<file path="src/rtl/fetch_unit.sv">
// Instruction fetch: issues one memory read per instruction, holds it for the decoder, and handles redirects.
// Optional FETCH_STALL_CNT_EN adds a saturating stall_cnt output.
module fetch_unit #(
  parameter logic [15:0] RESET_PC   = 16'd0,
  parameter int          ADDR_LIMIT = 1024
) (
  input  logic        CLK,
  input  logic        reset,
  output logic [15:0] mem_addr,
  output logic        mem_read,
  input  logic [15:0] mem_data,
  input  logic        mem_busy,
  output logic [15:0] ir,
  output logic [15:0] ir_pc,
  output logic        ir_valid,
  input  logic        ir_ready,
  input  logic        redirect,
  input  logic [15:0] redirect_pc,
`ifdef FETCH_STALL_CNT_EN
  output logic [15:0] stall_cnt,
`endif
  output logic [15:0] pc
);

  typedef enum logic [1:0] {IDLE, ISSUE, WAIT, HOLD} state_t;

  localparam logic [15:0] LIM = 16'(ADDR_LIMIT);

  state_t      state_q, state_d;
  logic [15:0] pc_q, pc_d;
  logic [15:0] ir_q, ir_d;
  logic [15:0] ir_pc_q, ir_pc_d;
  logic        ir_valid_q, ir_valid_d;
  logic [15:0] pc_inc, redir_pc;

  assign pc_inc   = (pc_q + 16'd1) % LIM;
  assign redir_pc = redirect_pc % LIM;

  always_comb begin
    state_d    = state_q;
    pc_d       = pc_q;
    ir_d       = ir_q;
    ir_pc_d    = ir_pc_q;
    ir_valid_d = ir_valid_q;
    mem_read   = 1'b0;
    // Redirect wins over every state; data returning in WAIT is simply dropped.
    if (redirect) begin
      pc_d       = redir_pc;
      ir_valid_d = 1'b0;
      state_d    = ISSUE;
    end else begin
      case (state_q)
        IDLE:  state_d = ISSUE;
        ISSUE: if (!mem_busy) begin
          mem_read = 1'b1;
          state_d  = WAIT;
        end
        WAIT: begin
          ir_d       = mem_data;
          ir_pc_d    = pc_q;
          ir_valid_d = 1'b1;
          pc_d       = pc_inc;
          state_d    = HOLD;
        end
        HOLD: if (ir_valid_q && ir_ready) begin
          ir_valid_d = 1'b0;
          state_d    = ISSUE;
        end
        default: state_d = IDLE;
      endcase
    end
    // Keep the port quiet while held in reset so memory can be preloaded.
    if (reset) mem_read = 1'b0;
  end

  always_ff @(posedge CLK) begin
    if (reset) begin
      state_q    <= IDLE;
      pc_q       <= RESET_PC;
      ir_q       <= 16'd0;
      ir_pc_q    <= 16'd0;
      ir_valid_q <= 1'b0;
    end else begin
      state_q    <= state_d;
      pc_q       <= pc_d;
      ir_q       <= ir_d;
      ir_pc_q    <= ir_pc_d;
      ir_valid_q <= ir_valid_d;
    end
  end

  assign pc       = pc_q;
  assign mem_addr = pc_q;
  assign ir       = ir_q;
  assign ir_pc    = ir_pc_q;
  assign ir_valid = ir_valid_q;

`ifdef FETCH_STALL_CNT_EN
  logic [15:0] stall_q, stall_d;
  logic        stall_ev;

  always_comb begin
    stall_ev = ((state_q == ISSUE) && mem_busy) ||
               ((state_q == HOLD) && ir_valid_q && !ir_ready);
    stall_d  = stall_q;
    if (stall_ev && (stall_q != 16'hFFFF)) stall_d = stall_q + 16'd1;
  end

  always_ff @(posedge CLK) begin
    if (reset) stall_q <= 16'd0;
    else       stall_q <= stall_d;
  end

  assign stall_cnt = stall_q;
`endif

endmodule

</file>
<file path="config.mk">
export PLATFORM = ihp-sg13g2
export DESIGN_NAME = fetch_unit
export DESIGN_NICKNAME = d
export VERILOG_FILES = /design/src/rtl/fetch_unit.sv
export SDC_FILE = /design/constraint.sdc
export NUM_CORES = 1
export LEC_CHECK = 0
export BUFFER_PORTS_ARGS = -buffer_cell sg13g2_buf_4
export CAP_MARGIN = 20
export CORE_ASPECT_RATIO = 0.75
export CORE_MARGIN = 18
export CORE_UTILIZATION = 50
export DETAILED_ROUTE_END_ITERATION = 8
export GPL_TIMING_DRIVEN = 0
export PLACE_DENSITY_LB_ADDON = 0.08
export SYNTH_ARGS = -nofsm -noshare
export SYNTH_HDL_FRONTEND = slang
export SYNTH_SLANG_ARGS = --single-unit
</file>
<file path="constraint.sdc">
create_clock -name CLK -period 1.8 [get_ports CLK]
set_clock_uncertainty 0.2 [all_clocks]
set_input_delay 0.27 -clock CLK [delete_from_list [all_inputs] [get_ports CLK]]
set_output_delay 0.27 -clock CLK [all_outputs]
set_load 0.05 [all_outputs]
</file>
<file path="ihp-sg13g2_excerpts/config.mk">
# Excerpt of ihp-sg13g2/config.mk
# The design's config.mk overrides what is set with ?=.
export DONT_USE_CELLS += \
sg13g2_lgcp_1 \
sg13g2_sighold \
sg13g2_slgcp_1 \
sg13g2_dfrbp_2
export MIN_ROUTING_LAYER    ?= Metal2
export MAX_ROUTING_LAYER    ?= Metal5
</file>
<file path="ihp-sg13g2_excerpts/tech.lef">
# Excerpt of ihp-sg13g2/lef/sg13g2_tech.lef
LAYER Metal1
  TYPE ROUTING ;
  DIRECTION HORIZONTAL ;
  PITCH 0.42 ;
  WIDTH 0.16 ;
END Metal1
LAYER Metal2
  TYPE ROUTING ;
  DIRECTION VERTICAL ;
  PITCH 0.48 ;
  WIDTH 0.20 ;
END Metal2
LAYER Metal3
  TYPE ROUTING ;
  DIRECTION HORIZONTAL ;
  PITCH 0.42 ;
  WIDTH 0.20 ;
END Metal3
LAYER Metal4
  TYPE ROUTING ;
  DIRECTION VERTICAL ;
  PITCH 0.48 ;
  WIDTH 0.20 ;
END Metal4
LAYER Metal5
  TYPE ROUTING ;
  DIRECTION HORIZONTAL ;
  PITCH 0.42 ;
  WIDTH 0.20 ;
END Metal5
# Excerpt of ihp-sg13g2/lef/sg13g2_stdcell.lef
SITE CoreSite
  CLASS CORE ;
  SIZE 0.48 BY 3.78 ;
END CoreSite
</file>
<file path="ihp-sg13g2_excerpts/setRC.tcl">
# Excerpt of ihp-sg13g2/setRC.tcl
# kohm/um and pF/um, for estimates until the routed wires are extracted.
set_layer_rc -layer Metal2 -resistance 2.53519E-03 -capacitance 1.69121E-04
set_layer_rc -layer Metal3 -resistance 1.54329E-03 -capacitance 1.82832E-04
set_layer_rc -layer Metal4 -resistance 6.31424E-04 -capacitance 1.66454E-04
set_layer_rc -layer Metal5 -resistance 6.84051E-04 -capacitance 8.57431E-05
set_wire_rc -signal -resistance 2.07259E-03 -capacitance 1.73072E-04
set_wire_rc -clock -resistance 2.48603E-03 -capacitance 1.44812E-04
</file>
<file path="ihp-sg13g2_excerpts/cells.lib">
/* An excerpt, not the whole library; the values are those that the flow read. It holds, for a
   selection of cell families, the type with the most total area after synthesis. It also covers
   part of the worst setup path after synthesis. Delay tables are given for some arcs of that path,
   cut to the rows and columns near its slews and loads. Further tables are examples, with their
   first few index points only. Everything else is left out. */
/* ihp-sg13g2/lib/sg13g2_stdcell_typ_1p20V_25C.lib */
library (sg13g2_stdcell_typ_1p20V_25C) {
  delay_model : table_lookup;
  capacitive_load_unit (1,pf);
  leakage_power_unit : "1pW";
  time_unit : "1ns";
  voltage_unit : "1V";
  nom_temperature : 25;
  nom_voltage : 1.2;
  operating_conditions (sg13g2_stdcell_typ_1p20V_25C) {
    process : 1;
    temperature : 25;
    voltage : 1.2;
  }
  lu_table_template (TIMING_DELAY_7x7ds1) {
    variable_1 : input_net_transition;
    variable_2 : total_output_net_capacitance;
  }
  power_lut_template (passive_POWER_7x1ds1) {
    variable_1 : input_transition_time;
  }
  cell (sg13g2_a21oi_1) {
    area : 9.072;
    cell_leakage_power : 114.477;
    pin (Y) {
      direction : "output";
      function : "!((A1*A2)+B1)";
    }
    pin (A1) {
      direction : "input";
      capacitance : 0.00301392;
      rise_capacitance : 0.00298592;
      fall_capacitance : 0.00304192;
    }
    pin (A2) {
      direction : "input";
      capacitance : 0.00304949;
      rise_capacitance : 0.00309582;
      fall_capacitance : 0.00300316;
    }
    pin (B1) {
      direction : "input";
      capacitance : 0.00287829;
      rise_capacitance : 0.0029488;
      fall_capacitance : 0.00280779;
    }
  }
  cell (sg13g2_buf_1) {
    area : 7.2576;
    pin (X) {
      direction : "output";
      function : "A";
      timing () {
        related_pin : "A";
        timing_sense : positive_unate;
        timing_type : combinational;
        cell_fall (TIMING_DELAY_7x7ds1) {
          index_1 ("0.0186, 0.0966");
          index_2 ("0.001, 0.0234, 0.039");
          values ( \
            "0.0526983, 0.107891, 0.142774", \
            "0.0854813, 0.142136, 0.177085" \
          );
        }
      }
    }
    pin (A) {
      direction : "input";
      capacitance : 0.00226339;
      rise_capacitance : 0.00229273;
      fall_capacitance : 0.00223405;
    }
  }
  cell (sg13g2_dfrbpq_1) {
    area : 48.9888;
    cell_leakage_power : 510.516;
    pin (Q) {
      direction : "output";
      function : "IQ";
    }
    pin (CLK) {
      direction : "input";
      capacitance : 0.00276968;
      rise_capacitance : 0.00296935;
      fall_capacitance : 0.00253673;
      internal_power () {
        rise_power (passive_POWER_7x1ds1) {
          index_1 ("0.0186, 0.0966");
          values ( \
            "0.0110468, 0.0106605" \
          );
        }
      }
    }
    pin (D) {
      direction : "input";
      capacitance : 0.00141962;
      rise_capacitance : 0.00140953;
      fall_capacitance : 0.00142972;
    }
    pin (RESET_B) {
      direction : "input";
      capacitance : 0.00508666;
      rise_capacitance : 0.00509659;
      fall_capacitance : 0.00507838;
    }
    ff (IQ,IQN) {
      clear : "RESET_B'";
      clocked_on : "CLK";
      next_state : "D";
    }
  }
  cell (sg13g2_nand2_1) {
    area : 7.2576;
    cell_leakage_power : 81.2456;
    pin (Y) {
      direction : "output";
      function : "!(A*B)";
    }
    pin (A) {
      direction : "input";
      capacitance : 0.00288593;
      rise_capacitance : 0.00292764;
      fall_capacitance : 0.00284422;
    }
    pin (B) {
      direction : "input";
      capacitance : 0.00297812;
      rise_capacitance : 0.00309603;
      fall_capacitance : 0.0028602;
    }
  }
  cell (sg13g2_nor3_1) {
    area : 9.072;
    pin (Y) {
      direction : "output";
      function : "!(A+B+C)";
      timing () {
        related_pin : "B";
        timing_sense : negative_unate;
        timing_type : combinational;
        cell_rise (TIMING_DELAY_7x7ds1) {
          index_1 ("0.0186, 0.0966, 0.174");
          index_2 ("0.039, 0.0648, 0.108");
          values ( \
            "0.406929, 0.632144, 1.00944", \
            "0.436026, 0.66196, 1.03993", \
            "0.462346, 0.688677, 1.06671" \
          );
        }
      }
    }
    pin (A) {
      direction : "input";
      capacitance : 0.00301098;
      rise_capacitance : 0.00297013;
      fall_capacitance : 0.00305182;
    }
    pin (B) {
      direction : "input";
      capacitance : 0.00302226;
      rise_capacitance : 0.00301265;
      fall_capacitance : 0.00303188;
    }
    pin (C) {
      direction : "input";
      capacitance : 0.00289876;
      rise_capacitance : 0.00297618;
      fall_capacitance : 0.00282134;
    }
  }
}
</file>
# == Cells and area after synthesis, for the excerpt's cell types ==
# synth_cell_usage
cell_type,n,area_um2
dfrbpq_1,39,1910.6
nand2_1,58,420.9
a21oi_1,35,317.5
buf_1,33,239.5
nor3_1,5,45.4
other types (22),54,604.2
total,224,3538.1

# == Worst setup path after synthesis, arc by arc ==
# Ideal clock, no wire load.
# synth_path_start
kind,input port to output port
port_arrival_ns,0.2700
# synth_path_arcs
cell_type,pins,edges,in_slew_ns,load_pF,cell_delay_ns
buf_1,A -> X,fall -> fall,0.0000,0.0126,0.0732
buf_1,A -> X,fall -> fall,0.0477,0.0285,0.1321
nor3_1,B -> Y,fall -> rise,0.0953,0.0500,0.5318
# synth_path_end
arrival_time_ns,1.0071
t_required_ns,1.3300
setup_slack_ns,0.3229

==> impl_metrics.sql <==
INSERT INTO impl_metrics (metric_group, metric, value, unit) VALUES
('status', 'status', 'finished clean', ''),
('detailed_routing', 'initialDrtViolationCount', '84', ''),
('setup_path', 'worst_setup_path_end_kind', 'flip-flop', ''),
('timing', 'tightestPinTransition', '213.7', 'ps'),
('finish', 'finish.instance_area', '5345', 'sq um'),
('timing', 'setup_viol_count_final', '0', ''),
('timing', 'hold_slack', '10.82', 'ps'),
('setup_path', 'setup.worst_path.start_class', 'primary input', ''),
('timing', 'min_period', '1447', 'ps'),
('hold_path', 'min_to', 'ir[11]', ''),
('power', 'peakVddDrop', '0.005699', 'V'),
('yosys', 'synth_top_cells_by_area', 'dfrbpq_1 54%, nand2_1 12%, a21oi_1 9.0%', ''),
('placed_design', 'place_area', '5127', 'sq um'),
('finish', 'finish.utilization', '77.14', '%'),
('setup_path', 'rrSetupSlack', '390', 'ps'),
('setup_path', 'timing.critical_path.required', '1700', 'ps'),
('global_routing', 'overall_global_routing_resource_usage', '7.795', '%'),
('finish', 'diodes', '0', ''),
('setup_path', 'crit_path_max_incr_delay', '170', 'ps'),
('cts', 'cts-buffers-inserted', '9', ''),
('detailed_routing', 'vias_per_cell', '4.581', ''),
('global_routing', 'globalRoutemetal2Util', '20.08', '%'),
('timing', 'grt_setup_unrepaired', 'false', ''),
('setup_path', 'r2r_end', 'ir[13]', ''),
('yosys', 'synth_warnings', '1', ''),
('finish', 'layout-drive-gt1-share', '25.13', '%'),
('global_routing', 'globalRoutemetal3Util', '12.04', '%'),
('floorplan', 'floorplan.die_area', '14490', 'sq um'),
('cts', 'ctsHtreeMaxLevel', '3', ''),
('yosys', 'avgSynthCellArea', '15.80', 'sq um'),
('timing', 'final_min_period_over_clock_period', '80.41', '%'),
('yosys', 'yosysTopAreaCell', 'dfrbpq_1', ''),
('timing', 'maxSlewHeadroom', '91.48', '%'),
('power', 'total_leakage_power', '135.7', 'nW'),
('global_routing', 'groute.layer.metal4.usage', '0', '%'),
('cts', 'cts.path.max_buffers', '2', ''),
('global_routing', 'antenna_found_initial', '0', ''),
('finish', 'most_common_cell_after_layout_fill_and_taps_aside', 'buf_4', ''),
('yosys', 'count_of_mapped_cells_out_of_synthesis', '224', ''),
('cts', 'tritoncts', 'done', ''),
('placed_design', 'place.port_buffers', '76', ''),
('global_routing', 'pin_count_of_the_biggest_net_entering_global_routing', '9', ''),
('detailed_routing', 'wirelength', '8.085', 'mm'),
('detailed_routing', 'post_route_drc_violation_count', '0', ''),
('setup_path', 'critical-path-top-cell-by-count', 'buf_1', ''),
('global_routing', 'busiest_layer_in_global_routing', 'Metal2', ''),
('hold_path', 'min_delay_path_depth', '3', ''),
('placed_design', 'gp_congestion', '0.5137', ''),
('floorplan', 'die_height', '108.9', 'um'),
('timing', 'pins_over_their_fanout_limit', '0', ''),
('yosys', 'synth-seq-cells', '39', ''),
('cts', 'clock-root-buffer', 'buf_4', ''),
('cts', 'cts_resized', '0', ''),
('run', 'cap_violations', '0', ''),
('cts', 'clkSinkCount', '39', ''),
('floorplan', 'num_tap_cells', '0', ''),
('floorplan', 'top_level_ports', '103', ''),
('finish', 'nNetsFinal', '420', ''),
('global_routing', 'wire_length_of_the_first_global_routing_pass', '12.30', 'mm'),
('setup_path', 'regToRegStartpoint', 'state_q[1]', ''),
('timing', 'hold_violations', '0', ''),
('placed_design', 'post-dp-hpwl', '6.659', 'mm'),
('setup_path', 'crit_type', 'primary input to flip-flop', ''),
('detailed_routing', 'drt-wirelength-per-cell', '21.16', 'um'),
('hold_path', 'hold_path.startpoint', 'mem_data[11]', ''),
('global_routing', 'grt.overflow.total', '0', ''),
('hold_path', 'path_class_of_the_lowest_slack_min_delay_path', 'primary input to flip-flop', ''),
('floorplan', 'chipWidth', '133.1', 'um'),
('global_routing', 'number_of_global_route_vias_before_repair', '1855', ''),
('detailed_routing', 'firstDrtPassIters', '4', ''),
('power', 'power_density', '343.9', 'nW/um^2');
-- registers in the layout, summed over array words and instances (netlist names) --
name and cells:
ir_valid 1, mem_addr 10, state_q 2, ir 16, ir_pc 10
-- stage by stage --
stage / instances / worst slack (ps)
4_1_cts: 379 / 350.0
5_1_grt: 382 / 271.4
3_3_place_gp: 355 / 450.3
3_5_place_dp: 367 / 105.9
2_1_floorplan: 279 / 322.9
6_report: 382 / 352.6
-- worst max-delay path by stage --
stage                         from        to  slack (ps)  cells after the start
after detailed placement  redirect     ir[6]         110                     10
final                     redirect    ir[13]         350                     10
after floorplan              reset  mem_read         320                      3
after global routing      redirect     ir[3]         270                     10
after global placement       reset  mem_read         450                      4
after CTS                 redirect     ir[6]         350                     10
-- per-layer routing --
layer,wire length [um],up-vias
Metal5,0,-
Metal4,32,0
Metal3,3459,13
Metal2,4593,736
Metal1,-,1001
-- timing repair --
| item | CTS | global route |
|---|---|---|
| setup buffers | 0 | 0 |
| hold buffers | 2 | 3 |
| endpoints found under the setup margin | 0 | 0 |
| hold endpoints to repair | 2 | 3 |
-- report_power, final --
part / switching, mW / internal [mW] / total [mW]
logic: 0.154 / 0.0970 / 0.251
registers: 0.0187 / 1.19 / 1.21
clock network: 0.190 / 0.185 / 0.375
total: 0.363 / 1.48 / 1.84
-- critical path: cells and delay by family --
kind / cells / cell delay, ps
AO/OA/AOI/OAI: 1 / 70
buffers and inverters: 7 / 740
AND/OR/NAND/NOR: 2 / 250
-- logic make-up after synthesis --
group	synth area share (%)
and+or+nand+nor	19.59
AOI/OAI and AO/OA	11.54
buffers and inverters	10.77
DFF	54.00
xor gates and xnor gates	3.692
other	0.4103
-- synth_stat cells, drive strengths merged --
cell and number:
nand3 3, nor2 2, nand4 3, and2 2, xor2 1, nand2b 2, and3 1, o21ai 10
xnor2 8, nand3b 1, tiehi 1, a21oi 35, dfrbpq 39, nor2b 2, inv 4, or3 1
nand2 59, nor4 4, tielo 1, nor3 5, buf 40
-- final cells by class --
class / count / area [sq um]
Fill cell: 322 / 1584
Tie cell: 57 / 413.7
Clock inverter: 1 / 5.443
Multi-Input combinational cell: 139 / 1232
Inverter: 4 / 23.59
Sequential cell: 39 / 1911
Clock buffer: 9 / 130.6
Buffer: 40 / 357.4
Timing Repair Buffer: 93 / 1272
Power figures use the tool's default switching activity.
